===== src/rtl/pulse_gen_if.sv =====
// Configuration, trigger and pulse-status bundle between the UART front end and pulse_gen.
interface pulse_gen_if;
  logic        trigger_i;
  logic        en_i;
  logic [15:0] delay_i;
  logic [7:0]  width_i;
  logic [7:0]  num_pulses_i;
  logic [15:0] spacing_i;
  logic        pulse_o;
  logic        armed_o;
  logic        busy_o;
  logic        done_o;

  modport master (
    output trigger_i, en_i, delay_i, width_i, num_pulses_i, spacing_i,
    input  pulse_o, armed_o, busy_o, done_o
  );

  modport slave (
    input  trigger_i, en_i, delay_i, width_i, num_pulses_i, spacing_i,
    output pulse_o, armed_o, busy_o, done_o
  );
endinterface


===== src/rtl/pulse_gen.sv =====
// Glitch pulse sequencer: on a synchronised trigger edge, emits a burst of
// timed pulses using configuration latched at trigger time.
module pulse_gen #(
  parameter int SYNC_STAGES = 2
) (
  input logic       clk,
  input logic       rst,
  pulse_gen_if.slave bus
);

  typedef enum logic [2:0] {
    IDLE  = 3'd0,
    ARMED = 3'd1,
    DELAY = 3'd2,
    PULSE = 3'd3,
    SPACE = 3'd4
  } state_t;

  logic [SYNC_STAGES-1:0] sync_r;
  logic                   hist_r;
  logic                   trig_edge_s;
  state_t                 state_r, state_s;
  logic [15:0]            timer_r, timer_s;
  logic [7:0]             count_r, count_s;
  logic [7:0]             width_r, width_s;
  logic [15:0]            spacing_r, spacing_s;
  logic [7:0]             width_cl_s;
  logic [15:0]            spacing_cl_s;
  logic                   done_s;
  logic                   pulse_r, armed_r, busy_r, done_r;

  assign trig_edge_s  = sync_r[SYNC_STAGES-1] & ~hist_r;
  assign width_cl_s   = (bus.width_i == 8'd0) ? 8'd1 : bus.width_i;
  assign spacing_cl_s = (bus.spacing_i == 16'd0) ? 16'd1 : bus.spacing_i;

  // Trigger synchroniser chain plus history flop for rising-edge detection.
  always_ff @(posedge clk or negedge rst) begin
    if (!rst) begin
      sync_r <= '0;
      hist_r <= 1'b0;
    end else begin
      sync_r <= {sync_r[SYNC_STAGES-2:0], bus.trigger_i};
      hist_r <= sync_r[SYNC_STAGES-1];
    end
  end

  // Next-state logic; a single timer is reloaded with delay, width or spacing.
  always_comb begin
    state_s   = state_r;
    timer_s   = timer_r;
    count_s   = count_r;
    width_s   = width_r;
    spacing_s = spacing_r;
    done_s    = 1'b0;
    case (state_r)
      IDLE: begin
        if (bus.en_i) state_s = ARMED;
        else          state_s = IDLE;
      end
      ARMED: begin
        if (!bus.en_i) begin
          state_s = IDLE;
        end else if (trig_edge_s && (bus.num_pulses_i != 8'd0)) begin
          width_s   = width_cl_s;
          spacing_s = spacing_cl_s;
          count_s   = bus.num_pulses_i;
          if (bus.delay_i != 16'd0) begin
            state_s = DELAY;
            timer_s = bus.delay_i;
          end else begin
            state_s = PULSE;
            timer_s = {8'd0, width_cl_s};
          end
        end else begin
          state_s = ARMED;
        end
      end
      DELAY: begin
        if (!bus.en_i) begin
          state_s = IDLE;
        end else if (timer_r == 16'd1) begin
          state_s = PULSE;
          timer_s = {8'd0, width_r};
        end else begin
          timer_s = timer_r - 16'd1;
        end
      end
      PULSE: begin
        if (!bus.en_i) begin
          state_s = IDLE;
        end else if (timer_r == 16'd1) begin
          count_s = count_r - 8'd1;
          if (count_r == 8'd1) begin
            state_s = IDLE;
            done_s  = 1'b1;
          end else begin
            state_s = SPACE;
            timer_s = spacing_r;
          end
        end else begin
          timer_s = timer_r - 16'd1;
        end
      end
      SPACE: begin
        if (!bus.en_i) begin
          state_s = IDLE;
        end else if (timer_r == 16'd1) begin
          state_s = PULSE;
          timer_s = {8'd0, width_r};
        end else begin
          timer_s = timer_r - 16'd1;
        end
      end
      default: begin
        state_s = IDLE;
      end
    endcase
  end

  // State, latched burst configuration and outputs registered from the next state.
  always_ff @(posedge clk or negedge rst) begin
    if (!rst) begin
      state_r   <= IDLE;
      timer_r   <= 16'd0;
      count_r   <= 8'd0;
      width_r   <= 8'd0;
      spacing_r <= 16'd0;
      pulse_r   <= 1'b0;
      armed_r   <= 1'b0;
      busy_r    <= 1'b0;
      done_r    <= 1'b0;
    end else begin
      state_r   <= state_s;
      timer_r   <= timer_s;
      count_r   <= count_s;
      width_r   <= width_s;
      spacing_r <= spacing_s;
      pulse_r   <= (state_s == PULSE);
      armed_r   <= (state_s == ARMED);
      busy_r    <= (state_s == DELAY) || (state_s == PULSE) || (state_s == SPACE);
      done_r    <= done_s;
    end
  end

  assign bus.pulse_o = pulse_r;
  assign bus.armed_o = armed_r;
  assign bus.busy_o  = busy_r;
  assign bus.done_o  = done_r;

endmodule


===== src/flat_wrapper.sv =====
// flat-port wrapper written by rule: the top's interface ports become plain ports
module pulse_gen_flat 
#(
  parameter int SYNC_STAGES = 2
)
  (clk, rst, bus_trigger_i, bus_en_i, bus_delay_i, bus_width_i, bus_num_pulses_i, bus_spacing_i, bus_pulse_o, bus_armed_o, bus_busy_o, bus_done_o);
  pulse_gen_if bus_i ();
  input logic clk;
  input logic rst;
  input wire logic [$bits(bus_i.trigger_i)-1:0] bus_trigger_i;
  input wire logic [$bits(bus_i.en_i)-1:0] bus_en_i;
  input wire logic [$bits(bus_i.delay_i)-1:0] bus_delay_i;
  input wire logic [$bits(bus_i.width_i)-1:0] bus_width_i;
  input wire logic [$bits(bus_i.num_pulses_i)-1:0] bus_num_pulses_i;
  input wire logic [$bits(bus_i.spacing_i)-1:0] bus_spacing_i;
  output wire logic [$bits(bus_i.pulse_o)-1:0] bus_pulse_o;
  output wire logic [$bits(bus_i.armed_o)-1:0] bus_armed_o;
  output wire logic [$bits(bus_i.busy_o)-1:0] bus_busy_o;
  output wire logic [$bits(bus_i.done_o)-1:0] bus_done_o;
  assign bus_i.trigger_i = bus_trigger_i;
  assign bus_i.en_i = bus_en_i;
  assign bus_i.delay_i = bus_delay_i;
  assign bus_i.width_i = bus_width_i;
  assign bus_i.num_pulses_i = bus_num_pulses_i;
  assign bus_i.spacing_i = bus_spacing_i;
  assign bus_pulse_o = bus_i.pulse_o;
  assign bus_armed_o = bus_i.armed_o;
  assign bus_busy_o = bus_i.busy_o;
  assign bus_done_o = bus_i.done_o;
  pulse_gen #(.SYNC_STAGES(SYNC_STAGES)) u_core (.clk(clk), .rst(rst), .bus(bus_i));
endmodule

===== config.mk =====
export PLATFORM = asap7
export DESIGN_NAME = pulse_gen_flat
export DESIGN_NICKNAME = d
export VERILOG_FILES = /design/src/rtl/pulse_gen_if.sv /design/src/rtl/pulse_gen.sv /design/src/flat_wrapper.sv
export SDC_FILE = /design/constraint.sdc
export NUM_CORES = 1
export LEC_CHECK = 0
export BUFFER_PORTS_ARGS = -buffer_cell BUFx2_ASAP7_75t_R
export CAP_MARGIN = 40
export CORE_MARGIN = 1
export CORE_UTILIZATION = 55
export CORNER = TC
export DETAILED_ROUTE_END_ITERATION = 16
export GPL_TIMING_DRIVEN = 1
export PLACE_DENSITY = 0.9
export SKIP_CTS_REPAIR_TIMING = 1
export SLEW_MARGIN = 20
export SYNTH_ARGS = -nofsm -noshare
export SYNTH_HDL_FRONTEND = slang
export SYNTH_SLANG_ARGS = --single-unit

===== constraint.sdc =====
# times in ps, capacitances in fF
create_clock -name clk -period 870 [get_ports clk]
set_input_delay 0 -clock clk [delete_from_list [all_inputs] [get_ports clk]]
set_output_delay 0 -clock clk [all_outputs]
set_load 10 [all_outputs]

# --- Word-level counts from Yosys, hierarchy flattened ---
# Index checks and enable logic that the tools add are counted.
word_totals:
  reg_bits: 58
  inputBits: 52
  output_inout_bits: 4
  wordCells: 75
classes:
  add_sub_neg: 2
  eq_ne: 16
  muxes: 30
  bitwise: 2
  reduce_logical: 14
op_table:
  columns: ["op", "count"]
  rows:
  - ["16-bit 2-to-1 mux", 9]
  - ["16-bit one-hot mux with 3 select lines", 1]
  - ["8-bit 2-to-1 mux", 5]
  - ["3-bit 2-to-1 mux", 6]
  - ["16-bit by 1-bit == test with 1-bit output, second input constant", 1]
  - ["16-bit logical NOT", 1]
  - ["8-bit one-hot mux with 2 select lines", 1]
  - ["16-bit nonzero test", 1]
  - ["16-bit by 1-bit subtractor with 16-bit output, second input constant", 1]
  - ["3-bit by 2-bit == test with 1-bit output, second input constant", 4]
  - ["3-bit one-hot mux with 4 select lines", 1]
  - ["8-bit by 1-bit == test with 1-bit output, second input constant", 1]
  - ["8-bit logical NOT", 1]
  - ["8-bit nonzero test", 1]
  - ["8-bit by 1-bit subtractor with 8-bit output, second input constant", 1]
  - ["3-bit by 1-bit == test with 1-bit output, second input constant", 2]
  - ["3-bit == test, second input constant", 2]
  - ["1-bit 2-to-1 mux", 6]
  - ["2-bit by 1-bit inequality test with 1-bit output, second input constant", 3]
  - ["6-bit AND reduction", 1]
  - ["5-bit AND reduction", 1]
  - ["2-bit inequality test, second input constant", 2]
  - ["3-bit logical NOT", 1]
  - ["3-bit inequality test, second input constant", 1]
  - ["other kinds (9)", 10]

# --- Depth between registers and ports, before layout ---
# Gate-level depths: netlist of run 1.
logic_depth:
  ltp_word: 9
  depth_mapped: 10
  mapped_depth_nobuf: 7

# --- Worst setup path after synthesis of run 1 ---
# No wires, ideal clock.
synth_timing:
  path_kind: "flip-flop to flip-flop"
  startpoint: "reg u_core.timer_r[7]"
  endpoint: "reg u_core.timer_r[6]"
  setup_time_ps: 27.4
  arrival_ps: 323.6
  t_required_ps: 842.6
  setup_slack_ps: 519.0
  path_stages_with_launch: 9
  path_buffers: 2
  synth_period_minus_slack_ps: 351.0
  cell_sequence: "DFFASRHQNx1 -> AND4x2 -> AND3x1 -> BUFx6f -> AO21x1 -> AOI211x1 -> BUFx6f -> OA22x2 -> OAI22x1"
synth_between:
  elab_chain_cells: 4
  elab_cells_between_ends: 8
  cone_classes: "eq/ne (2); mux (5); reduce/logical (1)"
synth_lines:
  columns: ["element", "line_no", "rtl"]
  rows:
  - ["start, declared", "pulse_gen.sv:23", "logic [15:0] timer_r, timer_s;"]
  - ["start signal, assigned", "pulse_gen.sv:134", "timer_r <= timer_s;"]
  - ["16-bit by 1-bit == test with 1-bit output *", "pulse_gen.sv:81, pulse_gen.sv:91, pulse_gen.sv:107", null]
  - ["16-bit 2-to-1 mux (on tied branches)", "pulse_gen.sv:91, pulse_gen.sv:81, pulse_gen.sv:107", null]
  - ["16-bit 2-to-1 mux (on tied branches)", "pulse_gen.sv:89, pulse_gen.sv:105", null]
  - ["16-bit one-hot mux with 3 select lines", "pulse_gen.sv:55", "case (state_r)"]
# Mark *: on every way between the ends. The rest lies on a longest branch, timed or not. The select of a mux whose other input is x is not followed.
# A chain may end at the register's enable or synchronous reset.

# --- Worst setup path after layout of run 1 ---
layout_timing:
  startpoint: "reg u_core.state_r[2]"
  endpoint: "reg u_core.timer_r[15]"
layout_between:
  elab_chain_cells: 4
  elab_cells_between_ends: 13
  cone_classes: "eq/ne (9); mux (1); reduce/logical (3)"
layout_lines:
  columns: ["element", "line_no", "rtl"]
  rows:
  - ["start, declared", "pulse_gen.sv:22", "state_t state_r, state_s;"]
  - ["start signal, assigned", "pulse_gen.sv:133", "state_r <= state_s;"]
  - ["3-bit by 2-bit == test with 1-bit output / 3-bit == test (equally long branches)", "pulse_gen.sv:55", null]
  - ["2-bit OR reduction (no source line)", null, null]
  - ["2-bit by 1-bit inequality test with 1-bit output (no source line) / 3-bit nonzero test (equally long branches)", null, null]
  - ["6-bit AND reduction (no source line)", null, null]
# Several ways; a longest one is shown, not always the timed one.

==> summary by stage, run 1 <==
Synthesis
Dividing the synthesized area by the synthesized cell count gives 0.142 sq um. The post-synthesis share of cell area spent on xor and xnor gates is 0.00898. Of the total synthesized cell area, the portion taken by full adders, half adders and majority gates is 0. Of the total synthesized cell area, the portion taken by AND, OR, NAND and NOR gates is 0.230. Sorting the synthesized cells by area gives the leading types as DFFASRHQNx1 (41%), AO21x1 (6.9%), OAI22x1 (4.9%), AND3x1 (4.7%), NOR2x1 (4.2%). After synthesis, the largest family of logic cells by area is compound AO/OA/AOI/OAI gates.

The sequential-to-total area share from yosys stat is 0.410. The proportion of netlist area held by the largest area contributor is 0.410. Counting flops and latches in the post-synthesis netlist gives 58. The number of different library cells used by synthesis comes to 40. For this run, the number of Yosys warnings is 1. The compound-gate portion of the synthesized area is 0.286.

The synthesized instance count is between 300 and 400. Summed over all instances, the cell type with the most area after synthesis is DFFASRHQNx1. Summing every instance area after synthesis gives ~54 sq um.

Layout
The total non-filler cell area in the finished layout is 70.3 sq um. The relative area change from synthesis to final layout is 31.3%. The number of fill cells in the layout is around 400. The number of cells in the finished layout apart from fillers is about 670.

The core occupancy in the finished layout is 0.736. The net count of the finished layout is around 640. 0 antenna diodes ended up in the layout. The share of cells above drive strength 1 is 0.423.

Place
Once detailed placement completed, the half-perimeter wirelength came to about 840 um. The congestion estimate from routability-driven global placement came to around 0.62. Counting tap cells, the placed design contains a total of about 540 instances.

Summing all placed instances gives a cell area of approximately 60 sq um. Buffers placed on the I/O ports in this run total 55.

Drt
The routed wire length is 1370 um. For this run, the detailed router's first-pass iteration total came to 4. The first routing iteration left a little under 100 violations.

The detailed-route via count is between 4,000 and 5,000. The remaining antenna violation count is 0. The ratio of routed vias to standard cells is between 7 and 8.

The average detailed-routed wire length per instance is between 2 and 2.5 um. The final routed DRC violation total is 0.

Worst setup path
The startpoint-to-endpoint class of the critical path is flip-flop to flip-flop. The element type at the critical path end is a flip-flop. Data on the critical path arrives at its endpoint at approximately 530 ps. For this run, the slowest stage of the critical path takes between 100 and 150 ps.

In this run the worst path has a maximum fanout of 19. For the worst setup path, the data required time is ~910 ps. STA classifies the critical path startpoint as a flip-flop. The signal on the critical path passes through INVx1, OR3x1, AOI211x1, NOR2x2, INVx3, AO22x2.

For this design, the slowest cell found on the critical path is AOI211x1.

Floorplan
The total core area is around 96 sq um. The floorplan has 36 rows. The total I/O pin count is 56.

From left edge to right edge, the die measures 11.9 um. The die covers roughly 140 sq um. Measured along the y axis, the die boundary spans about 12 um.

The starting density of the core is 0.561.

STA
The total of endpoints with negative setup slack in the final report is 0. The tightest slew margin relative to the limit is 0.329. The worst path needs slightly below 500 ps of the cycle, external delays included. For the pin with the worst max-slew slack, the measured transition is between 200 and 250 ps. Summed over all failing endpoints, the final setup total negative slack is 0 ps. The final worst-path cycle share is 0.555. Hold timing on the final database bottoms out at a slack of -32.2 ps. The worst clock skew on the final layout is between 6 and 7 ps.

The final number of max-transition violations is 0. Setup repair after global routing left no endpoint under its margin. Based on the critical path, the design can be clocked at up to about 2100 MHz. The number of endpoints with negative hold slack in the final report is 7.

Clock tree
The clock tree from TritonCTS is done. For the worst-skew pair, the clock arrives at the later sink with an insertion delay of 64 ps. The root buffer cell chosen for the clock tree is BUFx2. Buffers inserted during clock tree synthesis total 9.

The clock-pin transition on the worst setup and hold timing paths is 31 ps. The sink count of the clock tree is 58. The count of H-tree levels built during CTS is 3.

In this run the deepest clock path goes through 2 buffers.

GRT
Entering global routing, the biggest net connects 59 pins. The total overflow left after global routing is 0. The first-pass GRT wire length is 1810 um. The number of global-route vias before repair is around 3,800. For this run, the total global-route usage over all layers was measured as 0.101.

Run status
The run finished, with violations left. The checks that failed: hold timing.

Worst hold path
The worst hold path belongs to the class input pin to flip-flop.

Job
Across the run, the number of max-cap violations was 0.

Power
The power per cell area is 3560 nW/um^2. Across the VDD grid, the largest voltage drop is 1240 uV. The analysis attributes to cell leakage a power of between 40 and 50 nW.
[cells in the mapped netlist]
cell type and n:
AO21x1 42, OA31x2 2, AND5x1 1, AOI211x1 4, AO22x2 1, OA33x2 1
INVx1 29, AND2x2 17, AO31x2 1, OAI21x1 8, OR4x1 12, AOI21x1 8
AO32x1 3, BUFx6f 5, DFFASRHQNx1 58, AND3x1 29, BUFx3 1, OR5x1 3
OR2x2 2, OA211x2 7, AND4x2 2, NOR2x2 1, XOR2x2 1, AND4x1 4
OR3x1 14, INVx3 1, AO22x1 2, OAI22x1 18, NOR2x1 26, TIEHIx1 1
BUFx2 17, OA22x2 6, OA21x2 21, AO221x1 2, NAND2x1 16, AOI22x1 4
XNOR2x2 2, NAND3x1 3, AND5x2 1, OA222x2 1
[cell families (layout without fill, tap and decap cells)]
kind of cell | after synthesis | after routing
AO/OA/AOI/OAI | 131 | 131
XOR/XNOR | 3 | 3
buffers and inverters | 53 | 215
flip-flops | 58 | 58
AND/OR/NAND/NOR | 131 | 131
other | 1 | 58
[worst paths after layout]
| check | start | end | slack [ps] | cells after the start |
|---|---|---|---|---|
| max reg2reg | u_core.state_r[2] | u_core.timer_r[15] | 387 | 6 |
| min | bus_trigger_i | u_core.sync_r[0] | -32 | 3 |
| min reg2reg | u_core.sync_r[0] | u_core.sync_r[1] | 46 | 1 |
| min in group asynchronous | rst | u_core.spacing_r[2] | 5 | 5 |
| max in group asynchronous | rst | u_core.count_r[2] | 802 | 7 |
| max | u_core.state_r[2] | u_core.timer_r[15] | 387 | 6 |
[critical path, delay by kind of cell (launching register included)]
family                 cells  cell delay, ps
and+or+nand+nor            2             179
DFF                        1              90
AOI/OAI and AO/OA          2             144
buffers and inverters      2              47
[per-stage QoR]
step	power (W)	setup WS, ps
after floorplan	0.000166	519
after global placement	0.000177	416
after detailed placement	0.000178	403
after CTS	0.000232	395
after global routing	0.000256	366
final	0.000251	387
[registers in the layout (all words and copies together) (netlist names), 2 cells and up]
register,flops
u_core.sync_r,2
u_core.state_r,3
u_core.timer_r,16
u_core.spacing_r,16
u_core.count_r,8
u_core.width_r,8
[cell usage in the layout, fill, tap and decap left out, types with 2 or more instances in the layout]
master       instances
AND2x2              17
AND3x1              29
AND4x1               4
AND4x2               2
AO21x1              42
AO221x1              2
AO22x1               2
AO32x1               3
AOI211x1             4
AOI21x1              8
AOI22x1              4
BUFx10               2
BUFx2              177
DFFASRHQNx1         58
INVx1               29
INVx3                3
NAND2x1             16
NAND3x1              3
NOR2x1              26
OA211x2              7
OA21x2              21
OA22x2               6
OA31x2               2
OAI21x1              8
OAI22x1             18
OR2x2                2
OR3x1               14
OR4x1               12
OR5x1                3
TIEHIx1             58
XNOR2x2              2
[final cells by class]
class	instances	area (sq um)	area share
Inverter	30	1.34	0.0191
Multi-Input combinational cell	265	28.2	0.400
Tap cell	72	2.10	0.0299
Sequential cell	58	22.0	0.313
Clock buffer	13	1.31	0.0187
Timing Repair Buffer	169	12.7	0.180
Clock inverter	3	0.233	0.00332
Tie cell	58	2.54	0.0361
[report_power, final]
part / leakage, nW / internal (W) / switching, W
Clock: 1.79 / 0.0000263 / 0.0000303
Combinational: 37.0 / 0.0000443 / 0.0000339
Sequential: 10.2 / 0.0000928 / 0.0000231
[metal layers]
layer	part of all wire	global-route usage	wire, um	vias to the layer above
M5	0.031	0.0416	43	0
M1	-	-	-	1739
M3	0.52	0.192	717	461
M4	0.13	0.0224	183	46
M2	0.31	0.241	428	2558
M7	0	0	0	-
M6	0	0	0	0
(Power assumes the default switching activity.)
==> run 2, diff against run 1 <==
CORE_UTILIZATION = 53   (was 55)
PLACE_DENSITY = 0.91   (was 0.9)
clock period = 420 ps   (was 870 ps; I/O delays follow)
==> run 2 against run 1 <==
The flow still finishes with violations (hold timing). Register-to-register slack got worse by 370 ps. Critical path depth rose by 1. Clock skew rose by 0.17 ps. Non-clock buffer count rose by 12. Fmax rose by 21%. Hold slack improved by 1.2 ps. Wire length barely moved. Cell area rose by 1.5%. Clock power rose by 110%. Core utilization fell by 0.11 points. Critical endpoint is now u_core.timer_r[2]. Highest routed layer unchanged.
==> summary by stage, run 2 (same netlist as run 1, synthesis figures left out) <==
Run status
Result of the run: complete, but fails checks (unchanged). Violations in the final reports: hold timing (unchanged).

Clock tree
The clock tree from TritonCTS is done (unchanged). The clock root buffer master is BUFx2 (unchanged). The clock-pin transition on the worst setup and hold timing paths is 30 ps (was 31 ps). The count of H-tree levels built during CTS is 3 (unchanged). The sink count of the clock tree came to 58 (unchanged).

The total clock buffers created by CTS is 9 (unchanged). The worst-skew pair later-pin latency is 64 ps (about the same). The number of buffers between clock root and the deepest sink came to 2 (unchanged).

Worst setup path
Critical path, cell by cell: AND4x2, AND3x1, BUFx3, NAND3x1, AO32x1, NOR2x2, OA21x2 (was INVx1, OR3x1, AOI211x1, NOR2x2, INVx3, AO22x2). The arrival time at the worst endpoint is 442 ps (was 527 ps). The startpoint-to-endpoint class of the critical path is flip-flop to flip-flop (unchanged). The buffering stage count on the worst path with inverters included is 1 (was 2). The required time at the endpoint of the critical path is 464 ps (was 915 ps). The critical-path maximum fanout came to 16 (was 19). The critical path startpoint category is a flip-flop (unchanged). The element type at the critical path end is a flip-flop (unchanged). The worst-path cell with the longest stage delay is DFFASRHQNx1 (was AOI211x1). The launch instance of the worst register-to-register path is u_core.timer_r[7] (was u_core.state_r[2]). The delay of the slowest cell on the worst path is 80 ps (was 117 ps). The kind of cell with the highest combined delay on the critical path is simple AND/OR/NAND/NOR gates (unchanged). The launch point of the critical path is u_core.timer_r[7] (was u_core.state_r[2]).

STA
The number of endpoints with negative hold slack in the final report is 6 (was 7). The total of endpoints with negative setup slack in the final report was 0 (unchanged). The final hold slack is -31.1 ps (was -32.2 ps). The final critical-path required period is 398 ps (was 483 ps). The slew of the pin with the lowest slew margin is 110 ps (was 215 ps).

The final worst-path cycle share is 0.948 (was 0.555). The final worst setup slack was 21.8 ps (was 387 ps). The worst clock skew on the final layout is 6.97 ps (was 6.80 ps). The aggregate negative setup slack is 0 ps (unchanged). Unrepaired setup endpoints after global routing: no (unchanged).

The final number of max-transition violations is 0 (unchanged). The maximum operating frequency came to 2510 MHz (was 2070 MHz). The tightest slew margin relative to the limit is 0.657 (was 0.329).

Place
The number of I/O port buffers is 55 (unchanged). The final weighted congestion in routability-driven placement is 0.651 (was 0.616). The pre-CTS worst setup slack came to 29.5 ps (was 403 ps). The HPWL after detailed placement is 897 um (was 839 um).

Drt
The routed wire length came to 1370 um (about the same). The detailed-route via count is 4,798 (was 4,804). The violation count after the first detailed-route iteration is 114 (was 97).

The average detailed-routed wire length per instance is 2.03 um (was 2.05 um). The remaining antenna violation count was 0 (unchanged). The ratio of routed vias to standard cells is 7.08 (was 7.19). The number of optimization iterations in the first detailed-route pass is 4 (unchanged). The final routed DRC violation total came to 0 (unchanged).

Worst hold path
The launch point of the worst hold path is bus_trigger_i (unchanged). The class of the most critical hold timing path is input pin to flip-flop (unchanged).

GRT
The maximum number of pins on one net before global-route repair is 59 (unchanged). The total routing usage reported by global routing came to 0.0984 (was 0.101). The total global routing overflow is 0 (unchanged). The number of global-route vias before repair was 3,956 (was 3,836).

The first-pass GRT wire length is 1890 um (was 1810 um).

Layout
Most frequent cells in the layout: BUFx2 (178), DFFASRHQNx1 (58), TIEHIx1 (58), AO21x1 (42) (was BUFx2 (177), DFFASRHQNx1 (58), TIEHIx1 (58), AO21x1 (42)). The commonest non-fill, non-tap cell in the layout is BUFx2 (unchanged). The net total in the final layout is 655 (was 643).

The relative area change from synthesis to final layout came to 33.2% (was 31.3%). The share of cells above drive strength 1 is 0.432 (was 0.423). The number of inserted diodes is 0 (unchanged). Top Registers: u_core.spacing_r: 16 flops, u_core.timer_r: 16 flops (unchanged).

Floorplan
The overall die area is 145 sq um (was 141 sq um). The total I/O pin count is 56 (unchanged). The starting density of the core is 0.552 (was 0.561). The height of the chip is 12.1 um (was 11.9 um). The total core area is 97.1 sq um (was 95.5 sq um). The width of the chip is 12.1 um (was 11.9 um). The number of placement rows is 36 (unchanged).

Power
The peak supply drop came to 2920 uV (was 1240 uV). The power per cell area is 7350 nW/um^2 (was 3560 nW/um^2). The static leakage came to 51.0 nW (was 49.0 nW).

Job
The max capacitance violation total is 0 (unchanged).
## run 2: cell types whose count changed in the layout (fill, tap and decap cells not counted), sizes merged
cell | previous run | this run
BUF | 182 | 194
INV | 33 | 31
## run 2: worst register-to-register path, stage delays in order (launching register included)
cell and delay (ps):
DFFASRHQNx1 80, AND4x2 53, AND3x1 40, BUFx3 30
NAND3x1 14, AO32x1 58, NOR2x2 62, OA21x2 42
## run 2: per-stage QoR
stage	power [W]	hold slack, ps	cell area [sq um]	instances	utilization
after floorplan	0.000344	-21.2	56.1	434	-
after global placement	0.000371	5.53	61.1	548	0.629
after detailed placement	0.000375	5.49	61.1	548	0.629
after CTS	0.000487	-65.0	62.5	562	0.644
after global routing	0.000538	-35.4	71.4	678	0.735
final	0.000525	-31.1	71.4	678	0.735
## run 2: routing by layer
layer	share of wire	routed length [um]	GRT usage
M7	0	0	0
M6	0	0	0
M5	0.039	53	0.0314
M4	0.14	197	0.0372
M3	0.51	705	0.187
M2	0.30	417	0.229
## run 2: path summary, 6_finish.rpt
path | to | slack [ps] | cells after the start
setup / recovery | u_core.timer_r[2] | 22 | 7
hold reg to reg | u_core.sync_r[1] | 43 | 1
max in group asynchronous | u_core.bus.armed_o | 355 | 7
setup reg to reg | u_core.timer_r[2] | 22 | 7
hold / removal | u_core.sync_r[0] | -31 | 3
min in group asynchronous | u_core.spacing_r[1] | 5 | 5
## run 2: power breakdown
group	switching [W]	leakage, nW	total, W	internal, W
registers	0.0000415	10.2	0.000234	0.000192
logic	0.0000774	39.0	0.000173	0.0000960
clock network	0.0000593	1.78	0.000117	0.0000580
total	0.000178	51.0	0.000525	0.000346
## run 2: cell type report
class	instances	area (sq um)
tie cells	58	2.54
multi-input cells	265	28.2
well taps	72	2.10
clock buffers	13	1.41
fillers	391	25.7
flip-flops and latches	58	22.0
inverters	30	1.34
repair buffers	181	13.8
clock inverters	1	0.0729
==> run 3, diff against run 2 <==
REMOVE_ABC_BUFFERS = 1   (was unset)
==> run 3 against run 2 <==
The flow still finishes with violations (hold timing). Hold slack got worse by 2.7 ps. Die area unchanged. Fmax down 2.1%. Register-to-register slack got worse by 9 ps. Combinational power about the same. Cell count decreased by 0.29%. Total power decreased by 1.4%. Wire length up 6.4%. Critical path type unchanged. Critical endpoint is now u_core.timer_r[10]. Highest routed layer is now M6.
==> summary by stage, run 3 (same netlist as run 1, synthesis figures left out) <==
Clock tree
The count of H-tree levels built during CTS came to 3 (unchanged). The sink count of the clock tree is 58 (unchanged). The number of buffers between clock root and the deepest sink is 2 (unchanged). The worst-skew pair later-pin latency came to 68 ps (was 64 ps). The clock root buffer master is BUFx2 (unchanged). The total clock buffers created by CTS is 9 (unchanged). The clock-pin transition on the worst setup and hold timing paths is 40 ps (was 30 ps).

The clock tree from TritonCTS is done (unchanged).

Layout
The number of inserted diodes is 0 (unchanged). The commonest non-fill, non-tap cell in the layout is BUFx2 (unchanged). The net total in the final layout is 652 (was 655). The relative area change from synthesis to final layout is 32.7% (was 33.2%). The number of cells in the finished layout apart from fillers is 676 (was 678). Most frequent cells in the layout: BUFx2 (177), DFFASRHQNx1 (58), TIEHIx1 (58), AO21x1 (42) (was BUFx2 (178), DFFASRHQNx1 (58), TIEHIx1 (58), AO21x1 (42)).

The share of cells above drive strength 1 is 0.430 (was 0.432). Top Registers: u_core.spacing_r: 16 flops, u_core.timer_r: 16 flops (unchanged).

GRT
The maximum number of pins on one net before global-route repair is 59 (unchanged). The total routing usage reported by global routing is 0.0957 (was 0.0984). The total global routing overflow is 0 (unchanged). The number of global-route vias before repair is 3,886 (was 3,956). The first-pass GRT wire length was 1840 um (was 1890 um).

Worst setup path
The launch instance of the worst register-to-register path is u_core.timer_r[6] (was u_core.timer_r[7]). The worst-case reg-to-reg path depth is 7 (unchanged). The critical path startpoint category is a flip-flop (unchanged). The delay of the slowest cell on the worst path was 78 ps (was 80 ps). The end of the worst register-to-register path is u_core.timer_r[10] (was u_core.timer_r[2]). The element type at the critical path end is a flip-flop (unchanged).

The startpoint-to-endpoint class of the critical path is flip-flop to flip-flop (unchanged). The flop-to-flop setup slack was 13 ps (was 22 ps). Critical path, cell by cell: AND4x2, AND3x1, AO21x1, AOI211x1, BUFx3, OA33x2, OAI21x1 (was AND4x2, AND3x1, BUFx3, NAND3x1, AO32x1, NOR2x2, OA21x2).

The worst-path cell with the longest stage delay was DFFASRHQNx1 (unchanged). The arrival time at the worst endpoint is 449 ps (was 442 ps). The buffering stage count on the worst path with inverters included is 1 (unchanged). The required time at the endpoint of the critical path was 463 ps (was 464 ps).

The kind of cell with the highest combined delay on the critical path is compound AO/OA/AOI/OAI gates (was simple AND/OR/NAND/NOR gates). The count of cell instances traversed by the critical path is 7 (unchanged). The critical-path maximum fanout is 12 (was 16).

STA
The tightest slew margin relative to the limit came to 0.640 (was 0.657). The number of endpoints with negative hold slack in the final report is 9 (was 6). The worst clock skew on the final layout came to 9.81 ps (was 6.97 ps).

The aggregate negative setup slack was 0 ps (unchanged). The final worst setup slack was 13.2 ps (was 21.8 ps). The final number of max-transition violations came to 0 (unchanged). The final worst-path cycle share is 0.969 (was 0.948).

The slew of the pin with the lowest slew margin is 115 ps (was 110 ps). The maximum operating frequency is 2460 MHz (was 2510 MHz). The total of endpoints with negative setup slack in the final report is 0 (unchanged). Unrepaired setup endpoints after global routing: no (unchanged). The final hold slack was -33.8 ps (was -31.1 ps).

The final critical-path required period is 407 ps (was 398 ps).

Place
The number of I/O port buffers is 55 (unchanged). The HPWL after detailed placement is 872 um (was 897 um). The pre-CTS worst setup slack was 40.3 ps (was 29.5 ps). The cell count after placement is 546 (was 548). The final weighted congestion in routability-driven placement was 0.650 (was 0.651).

Floorplan
The overall die area came to 145 sq um (unchanged). The starting density of the core was 0.552 (unchanged). The number of placement rows is 36 (unchanged). The width of the chip is 12.1 um (unchanged). The total core area is 97.1 sq um (unchanged). The height of the chip is 12.1 um (unchanged).

The total I/O pin count was 56 (unchanged).

Power
The peak supply drop is 2390 uV (was 2920 uV). The post-layout total power was 0.000517 W (was 0.000525 W). The power per cell area is 7270 nW/um^2 (was 7350 nW/um^2). The static leakage is 50.5 nW (was 51.0 nW).

Run status
Result of the run: complete, but fails checks (unchanged). Violations in the final reports: hold timing (unchanged).

Worst hold path
The class of the most critical hold timing path was input pin to flip-flop (unchanged). The number of cells on the worst hold path came to 3 (unchanged). The launch point of the worst hold path is bus_trigger_i (unchanged).

The worst hold endpoint is u_core.sync_r[0] (unchanged).

Drt
The violation count after the first detailed-route iteration is 159 (was 114). The ratio of routed vias to standard cells is 7.48 (was 7.08). The number of optimization iterations in the first detailed-route pass is 4 (unchanged). The detailed-route via count came to 5,059 (was 4,798). The final routed DRC violation total is 0 (unchanged). The average detailed-routed wire length per instance was 2.16 um (was 2.03 um).

The remaining antenna violation count is 0 (unchanged). The routed wire length came to 1460 um (was 1370 um).

Job
The max capacitance violation total is 0 (unchanged).
run 3: cell type report:
| class | count | area [sq um] |
|---|---|---|
| clock buffer | 11 | 1.04 |
| clock inverter | 4 | 0.306 |
| tie | 58 | 2.54 |
| inverter | 30 | 1.34 |
| multi-input combinational | 265 | 28.2 |
| tap | 72 | 2.10 |
| timing repair buffer | 178 | 13.6 |
| fill | 403 | 26.0 |
| sequential | 58 | 22.0 |
run 3: worst max path at each step:
stage,startpoint,endpoint,slack (ps)
after floorplan,u_core.timer_r[7],u_core.timer_r[13],0.5
after global placement,u_core.timer_r[10],u_core.timer_r[13],50
after detailed placement,u_core.timer_r[10],u_core.timer_r[13],40
after CTS,u_core.timer_r[10],u_core.timer_r[4],37
after global routing,u_core.timer_r[6],u_core.timer_r[13],10
final,u_core.timer_r[6],u_core.timer_r[10],13
run 3: layer usage:
layer	wire length, um	vias to the layer above	GRT usage	part of all wire
M3	734	585	0.181	0.50
M6	4	0	0	0.0027
M4	211	94	0.0285	0.14
M2	431	2618	0.221	0.30
M1	-	1756	-	-
M5	79	6	0.0412	0.054
M7	0	-	0	0
run 3: power by group:
group          switching [W]  internal [W]
combinational      0.0000786     0.0000960
sequential         0.0000430      0.000192
clock              0.0000642     0.0000432
run 3: metrics by stage:
step | util | instance area [sq um]
floorplan | - | 54.0
global placement | 0.627 | 60.9
detailed placement | 0.627 | 60.9
CTS | 0.641 | 62.2
global route | 0.732 | 71.1
finish | 0.732 | 71.1
run 3: worst min-delay path, cell delays in order:
cell	delay (ps)
BUFx2	15
BUFx2	17
BUFx2	17
